$ cat src/rtl/hash_serializer.sv
`default_nettype none
// ----------------------------------------------------------------------------
// hash_serializer: buffers 128-bit hashes in a FIFO and streams them MSB-first
// as bytes over a valid/ready link, counting any hashes dropped on overflow.
// Revision: 1.0
// ----------------------------------------------------------------------------
module hash_serializer #(
  parameter int DEPTH = 4
) (
  input  logic         clk,
  input  logic         rst_n,
  input  logic         i_valid,
  input  logic [127:0] i_hash,
  input  logic         i_clr_stat,
  output logic         o_byte_valid,
  output logic [7:0]   o_byte,
  input  logic         i_byte_ready,
  output logic         o_last,
  output logic         o_overflow,
  output logic [7:0]   o_drop_cnt,
  output logic         o_busy
);

  localparam int               c_AW      = $clog2(DEPTH);
  localparam logic [c_AW:0]    c_FULL    = (c_AW+1)'(DEPTH);
  localparam logic [0:0]       c_ST_IDLE = 1'b0;
  localparam logic [0:0]       c_ST_SEND = 1'b1;

  logic [127:0]    r_mem [DEPTH];
  logic [c_AW-1:0] r_wr_ptr;
  logic [c_AW-1:0] r_rd_ptr;
  logic [c_AW:0]   r_count;
  logic [0:0]      r_state;
  logic [0:0]      w_state_nxt;
  logic [127:0]    r_shreg;
  logic [3:0]      r_idx;
  logic            r_overflow;
  logic [7:0]      r_drop_cnt;

  logic w_empty;
  logic w_hs;
  logic w_at_last;
  logic w_pop;
  logic w_shift;
  logic w_push;
  logic w_drop;

  assign w_empty   = (r_count == '0);
  assign w_hs      = (r_state == c_ST_SEND) && i_byte_ready;
  assign w_at_last = (r_idx == 4'd15);
  // A pop in the same cycle frees a slot, so a full FIFO still accepts.
  assign w_push    = i_valid && ((r_count != c_FULL) || w_pop);
  assign w_drop    = i_valid && !w_push;

  always_ff @(posedge clk or negedge rst_n) begin
    if (!rst_n) r_state <= c_ST_IDLE;
    else        r_state <= w_state_nxt;
  end

  always_comb begin
    w_state_nxt = r_state;
    case (r_state)
      c_ST_IDLE: if (!w_empty) w_state_nxt = c_ST_SEND;
      c_ST_SEND: if (w_hs && w_at_last && w_empty) w_state_nxt = c_ST_IDLE;
      default:   w_state_nxt = c_ST_IDLE;
    endcase
  end

  always_comb begin
    w_pop        = 1'b0;
    w_shift      = 1'b0;
    o_byte_valid = 1'b0;
    o_last       = 1'b0;
    case (r_state)
      c_ST_IDLE: w_pop = !w_empty;
      c_ST_SEND: begin
        o_byte_valid = 1'b1;
        o_last       = w_at_last;
        if (w_hs) begin
          if (!w_at_last) w_shift = 1'b1;
          else            w_pop   = !w_empty;
        end
      end
      default: ;
    endcase
  end

  always_ff @(posedge clk) begin
    if (w_push) r_mem[r_wr_ptr] <= i_hash;
  end

  always_ff @(posedge clk or negedge rst_n) begin
    if (!rst_n) begin
      r_wr_ptr <= '0;
      r_rd_ptr <= '0;
      r_count  <= '0;
    end else begin
      if (w_push) r_wr_ptr <= r_wr_ptr + 1'b1;
      if (w_pop)  r_rd_ptr <= r_rd_ptr + 1'b1;
      case ({w_push, w_pop})
        2'b10:   r_count <= r_count + 1'b1;
        2'b01:   r_count <= r_count - 1'b1;
        default: r_count <= r_count;
      endcase
    end
  end

  always_ff @(posedge clk or negedge rst_n) begin
    if (!rst_n) begin
      r_shreg <= '0;
      r_idx   <= '0;
    end else if (w_pop) begin
      r_shreg <= r_mem[r_rd_ptr];
      r_idx   <= '0;
    end else if (w_shift) begin
      r_shreg <= {r_shreg[119:0], 8'h00};
      r_idx   <= r_idx + 4'd1;
    end
  end

  // A drop coincident with a clear restarts the count at one.
  always_ff @(posedge clk or negedge rst_n) begin
    if (!rst_n) begin
      r_overflow <= 1'b0;
      r_drop_cnt <= '0;
    end else if (w_drop) begin
      r_overflow <= 1'b1;
      if (i_clr_stat)               r_drop_cnt <= 8'd1;
      else if (r_drop_cnt != 8'hFF) r_drop_cnt <= r_drop_cnt + 8'd1;
    end else if (i_clr_stat) begin
      r_overflow <= 1'b0;
      r_drop_cnt <= '0;
    end
  end

  assign o_byte     = r_shreg[127:120];
  assign o_overflow = r_overflow;
  assign o_drop_cnt = r_drop_cnt;
  assign o_busy     = !w_empty || (r_state == c_ST_SEND);

endmodule
`default_nettype wire
$ cat config.mk
export PLATFORM = asap7
export DESIGN_NAME = hash_serializer
export DESIGN_NICKNAME = d
export VERILOG_FILES = /design/src/rtl/hash_serializer.sv
export SDC_FILE = /design/constraint.sdc
export NUM_CORES = 1
export LEC_CHECK = 0
export BUFFER_PORTS_ARGS = -buffer_cell BUFx2_ASAP7_75t_R
export CAP_MARGIN = 0
export CORE_AREA = 1 1 20.3 39.7
export CORNER = WC
export DETAILED_ROUTE_END_ITERATION = 12
export DIE_AREA = 0 0 21.3 40.7
export PLACE_DENSITY_LB_ADDON = 0.05
export SLEW_MARGIN = 20
export SYNTH_ARGS = -nofsm -noshare
export SYNTH_HDL_FRONTEND = slang
export SYNTH_SLANG_ARGS = --single-unit
$ cat constraint.sdc
# times in ps, capacitances in fF
create_clock -name clk -period 520 [get_ports clk]
set_clock_uncertainty 20 [all_clocks]
set_input_delay 104 -clock clk [delete_from_list [all_inputs] [get_ports clk]]
set_output_delay 104 -clock clk [all_outputs]
set_load 10 [all_outputs]
==> metrics.md, run 1 <==
| Metric | Value |
|---|---|
| Status | `finished, violations left` |
| Fin crit period | `between 500 and 600 ps` |
| DR vias | `between 20,000 and 30,000` |
| First-pass GRT wire length | `between 10,000 and 15,000 um` |
| Area delta synth->final | `8.76%` |
| Synth cell types | `33` |
| Worst path bufs/invs | `3` |
| Post-Layout Cell Count | `3,903` |
| Setup_tns | `-111 ps` |
| Largest net degree at the start of global routing | `between 60 and 70` |
| Internal power | `about 4 mW` |
| Layout cell share with drive strength beyond 1 | `0.390` |
| Grt ovf | `0` |
| Clock latency on the worst-skew pair | `136 ps` |
| Arr. time, crit path | `about 610 ps` |
| Post-synthesis cell area | `~440 um^2` |
| CP max-delay cell | `DFFASRHQNx1` |
| Synth Warn # | `1` |
| Port bufs | `around 150` |
| Critical Path RT | `between 500 and 600 ps` |
| Asr flop ratio synth | `0.225` |
| Die footprint | `about 870 um^2` |
| Critical R2R Capture | `r_shreg[82]` |
| Final core occ | `0.648` |
| R2r worst-path depth | `7` |
| Initial Util | `0.596` |
| Mean post-synth cell area | `between 0.1 and 0.15 um^2` |
| Pleak | `a little over 5000 nW` |
| Clock share of power | `0.138` |
| Detail Route Antenna Nets | `0` |
| DRT Wirelength | `approximately 8300 um` |
| Vias in the first global route | `around 26,000` |
| Bufs on Longest Clock Path | `3` |
| Worst Setup End Kind | `flop` |
| Clock sinks | `about 660` |
| Total CTS buffers | `34` |
| Seq pwr share | `0.428` |
| Failing checks | `negative setup slack` |
| PnR worst setup slack | `-9.26 ps` |
| Synthesized flop and latch total | `661` |
| Cells after Synth | `roughly 3,200` |
| Placer Congestion | `around 0.57` |
| Die Wd | `about 21 um` |
| Hold_ws | `between 9 and 10 ps` |
| Max_cap viols | `0` |
| DRC violations left | `0` |
| Pins Over Slew Limit | `0` |
| Slew margin rel. | `0.298` |
| Core Footprint | `742 um^2` |
| CTS tree | `built` |
| H-tree Lvls | `2` |
| FP Rows | `approximately 140` |
| Slowest stage delay, CP | `approximately 94 ps` |
| Crit-path cells | `OR4x1 > BUFx3 > BUFx2 > AOI211x1 > BUFx12 > OA21x2 > AO221x1` |
| Switching share of power | `0.324` |
| Wire length per cell | `2.14 um` |
| Cell area power density | `roughly 12,000 nW/um^2` |
| Setup slack, reg-to-reg | `-9 ps` |
| Combinational Power Share | `0.433` |
| R2R Path Start | `r_idx[2]` |
| Sw power | `1.88 mW` |
| Die height | `40.7 um` |
| Post-synthesis sequential area ratio | `0.466` |
| RSZ-0062 raised after global routing | `true` |
| Top delay family on crit path | `buffers and inverters` |
| Slew of the pin with the lowest slew margin | `about 220 ps` |
| I/O pin cnt | `about 150` |
| Nets | `~3,700` |
| HP Class | `input pin to asynchronous set/reset pin` |
| WS Path Type | `flop to flop` |
| Drt via density | `about 7.2` |
| Antenna cells | `0` |
| Final setup viols | `23` |
| Clk root buf | `BUFx8` |
| Startpoint Class | `flop` |
| Max Freq | `about 1.9 GHz` |
| Global-route usage over all layers | `0.115` |
| Final Hold Viols | `0` |
| Synth Flop Type | `DFFHQNx1` |
| Iter 0 DRT Violations | `approximately 670` |
| Clk slew on worst S/H paths | `~25 ps` |
| Post-DP HPWL | `between 5000 and 6000 um` |
| Fillers | `3,996` |
| Most frequent cells in the layout | `NAND2x1 (777), OA21x2 (648), DFFHQNx1 (512)` |
| Fin crit share | `1.02` |
| Commonest non-fill, non-tap cell in the layout | `NAND2x1` |
| TritonRoute pass-1 iters | `4` |
| CP Max Fanout | `58` |
| Dpl cells | `around 3,700` |
| Peak supply drop | `5090 uV` |
-- state kept, by name (all words and copies together), names as in the netlist --
register,count
r_mem,512
r_shreg,128
o_drop_cnt,8
r_idx,4
r_count,3
r_rd_ptr,2
r_wr_ptr,2
o_overflow,1
r_state,1
-- worst max path at each step --
stage / cells past startpoint / to / from / slack, ps
2_1_floorplan: 9 / r_mem[3][100] / r_idx[1] / 33
3_3_place_gp: 7 / r_shreg[52] / r_idx[3] / 45
3_5_place_dp: 8 / r_mem[2][123] / i_valid / 41
4_1_cts: 4 / o_last / r_idx[2] / -3
5_1_grt: 4 / o_last / r_idx[3] / -15
6_report: 7 / r_shreg[82] / r_idx[2] / -9
-- routing by layer --
layer	routed length, um	share of wire	global-route usage
M2	3350	0.40	0.281
M3	4260	0.51	0.245
M4	590	0.071	0.0152
M5	146	0.017	0.0182
M6	0	0	0
M7	0	0	0
-- per-stage QoR --
stage                     total power, mW  setup WS (ps)  instance area (um^2)
after floorplan                      4.81           32.5                   448
after global placement               5.00           44.6                   456
after detailed placement             5.02           40.8                   456
after CTS                            5.83          -2.57                   480
after global routing                 6.02          -14.9                   481
final                                5.82          -9.26                   481
-- area by class of cell --
class	count	area [um^2]	area share
tie	149	6.52	0.0136
sequential	661	206	0.428
clock buffer	55	13.1	0.0272
inverter	405	17.8	0.0370
clock inverter	6	0.758	0.00158
timing repair buffer	428	36.8	0.0765
multi-input combinational	1913	192	0.399
tap	286	8.34	0.0173
-- tightest hold or removal path, cell delays in order --
cell,delay [ps]
BUFx2,21
BUFx6f,27
BUFx6f,52
-- power by group through the flow --
stage	sequential, mW	clock [mW]	combinational, mW
floorplan	2.50	0	2.31
global placement	2.53	0	2.47
detailed placement	2.53	0	2.49
CTS	2.50	0.813	2.52
global route	2.53	0.843	2.65
finish	2.49	0.805	2.52
-- Yosys cell counts, types with 18 or more instances --
cell type | instances | area, um^2
NAND2x1 | 777 | 68.0
OR3x1 | 20 | 1.75
INVx1 | 404 | 17.7
BUFx6f | 44 | 6.42
BUFx2 | 136 | 9.91
BUFx3 | 37 | 3.24
OA21x2 | 648 | 66.1
AO221x1 | 108 | 15.7
AO21x1 | 40 | 3.50
DFFASRHQNx1 | 149 | 56.5
OA211x2 | 248 | 28.9
BUFx12f | 21 | 5.51
DFFHQNx1 | 512 | 149
AND3x1 | 18 | 1.57
-- repair_timing --
action	4_1_cts	5_1_grt
hold endpoints to repair	542	0
setup endpoints to repair	2	82
gates resized for setup	6	8
setup buffers	2	6
gates cloned	0	1
pin swaps	1	0
hold buffers	131	0
-- kinds of logic after synthesis --
| family | count (synthesis) | synth area share |
|---|---|---|
| AO/OA/AOI/OAI | 1054 | 0.261 |
| other | 1 | 0.0000990 |
| AND/OR/NAND/NOR | 852 | 0.169 |
| XOR/XNOR | 7 | 0.00254 |
| buffers and inverters | 659 | 0.101 |
| flip-flops | 661 | 0.466 |
(Power assumes the default switching activity.)
==> inputs of run 2 (changes only) <==
Settings changed: BUFFER_PORTS_ARGS -buffer_cell BUFx2_ASAP7_75t_R to unset, DONT_BUFFER_PORTS set to 1.
==> run 2 against run 1 <==
- the flow now finishes without violations
- first-iteration DRC count decreased by 6.1%
- count of clock-buffer cells in the layout decreased by 9
- power increased by 2.9%
- sequential power about the same
- sequential share of layout area decreased by 0.89 points
- design area increased by 2.1%
- clock power increased by 4.5%
- worst setup slack improved by 15 ps
- hold slack improved by 1.4 ps
==> metrics.md, run 2 (synthesis results as in run 1) <==
| Metric | Value |
|---|---|
| Status | `completed` |
| Global-route usage over all layers | `0.116` |
| Hold endpoint | `o_drop_cnt[2]` |
| Clk slew on worst S/H paths | `roughly 26 ps` |
| Final Hold Viols | `0` |
| Critical Path RT | `slightly below 400 ps` |
| Layout cell share with drive strength beyond 1 | `0.407` |
| Wire length per cell | `2.11 um` |
| Cell area power density | `roughly 12,000 nW/um^2` |
| FP Rows | `approximately 140` |
| Detail Route Antenna Nets | `0` |
| Max Freq | `just under 2 GHz` |
| Most frequent cells in the layout | `NAND2x1 (777), OA21x2 (648), DFFHQNx1 (512)` |
| WHS Path Cells | `3` |
| R2R Path Start | `r_idx[2]` |
| Largest net degree at the start of global routing | `150` |
| Post-DP HPWL | `between 5000 and 6000 um` |
| Post-Layout Cell Count | `4,008` |
| DR vias | `between 20,000 and 30,000` |
| Die Wd | `between 20 and 25 um` |
| Initial Util | `0.596` |
| R2r worst-path depth | `9` |
| Die height | `roughly 41 um` |
| Max_cap viols | `0` |
| Port bufs | `0` |
| DRC violations left | `0` |
| HP Class | `input pin to flop` |
| Clk root buf | `BUFx8` |
| H-tree Lvls | `2` |
| Die footprint | `between 800 and 900 um^2` |
| Critical R2R Capture | `r_shreg[53]` |
| Iter 0 DRT Violations | `roughly 630` |
| Pins Over Slew Limit | `0` |
| Total CTS buffers | `34` |
| Slew margin rel. | `0.400` |
| Fin crit share | `0.988` |
| I/O pin cnt | `roughly 150` |
| Worst Setup End Kind | `primary output` |
| WS Path Type | `flop to primary output` |
| Pleak | `5310 nW` |
| Fin crit period | `approximately 500 ps` |
| Clock latency on the worst-skew pair | `136 ps` |
| Bufs on Longest Clock Path | `3` |
| Fillers | `3,922` |
| Setup_tns | `0 ps` |
| Setup slack, reg-to-reg | `slightly above 7 ps` |
| RSZ-0062 raised after global routing | `true` |
| TritonRoute pass-1 iters | `4` |
| Antenna cells | `0` |
| Startpoint Class | `flop` |
| Drt via density | `7.23` |
| Max reg flops | `roughly 510` |
| Dpl cells | `3,548` |
| Vias in the first global route | `between 20,000 and 30,000` |
| Peak supply drop | `between 5000 and 6000 uV` |
| Core Footprint | `approximately 740 um^2` |
| Arr. time, crit path | `390 ps` |
| DRT Wirelength | `approximately 8500 um` |
| Placer Congestion | `0.548` |
| Final setup viols | `0` |
| Slew of the pin with the lowest slew margin | `192 ps` |
| Worst Min Path Start | `i_clr_stat` |
| CP Max Fanout | `2` |
| Clock sinks | `~660` |
| Reg with most FFs | `r_mem` |
| First-pass GRT wire length | `approximately 13,000 um` |
| CTS tree | `built` |
| Final core occ | `0.661` |
| Nets | `3,829` |
| Commonest non-fill, non-tap cell in the layout | `NAND2x1` |
| Area delta synth->final | `11.1%` |
| Grt ovf | `0` |
## run 2: critical path, stage by stage, from the launching register on
cell and delay [ps]:
DFFASRHQNx1 94, OR4x1 69, BUFx3 34, NOR2x1 19, BUFx6f 37
## run 2: worst max path at each step
stage	from	endpoint	slack, ps	depth (start not counted)
4_1_cts	r_idx[0]	o_last	0.3	4
5_1_grt	r_idx[2]	o_last	-13	4
6_report	r_idx[2]	o_last	6	4
3_5_place_dp	r_idx[3]	r_mem[2][20]	26	6
3_3_place_gp	r_idx[3]	r_mem[2][22]	26	6
2_1_floorplan	r_idx[1]	r_mem[3][100]	33	9
## run 2: per-layer routing
| metal | vias to the layer above | global-route usage | wire [um] |
|---|---|---|---|
| M1 | 11423 | - | - |
| M2 | 16169 | 0.284 | 3350 |
| M3 | 1292 | 0.245 | 4300 |
| M4 | 108 | 0.0155 | 680 |
| M5 | 0 | 0.0176 | 149 |
| M6 | 0 | 0 | 0 |
| M7 | - | 0 | 0 |
## run 2: timing repair
item	CTS	global route
setup buffers	4	9
hold endpoints to repair	671	39
hold buffers	381	2
pin swaps	1	0
setup endpoints to repair	1	111
## run 2: through the flow
stage	instance area (um^2)	power (mW)	setup slack, ps	hold slack, ps
CTS	489	5.98	0.295	1.14
global placement	445	4.96	25.7	59.5
global route	491	6.19	-13.3	3.57
finish	491	5.98	6.13	11.2
detailed placement	445	4.98	26.0	60.2
floorplan	448	4.81	32.5	55.8
## run 2: final cells by class
class,count,area (um^2),share of cell area
Sequential cell,661,206,0.419
Tap cell,286,8.34,0.0170
Inverter,405,17.8,0.0362
Multi-Input combinational cell,1913,192,0.390
Timing Repair Buffer,532,46.0,0.0936
Clock inverter,16,2.13,0.00434
Tie cell,149,6.52,0.0133
Clock buffer,46,12.8,0.0261
## run 2: report_power, final
group | internal [mW] | switching (mW)
combinational | 1.49 | 1.16
clock | 0.424 | 0.416
sequential | 2.13 | 0.360
total | 4.04 | 1.94
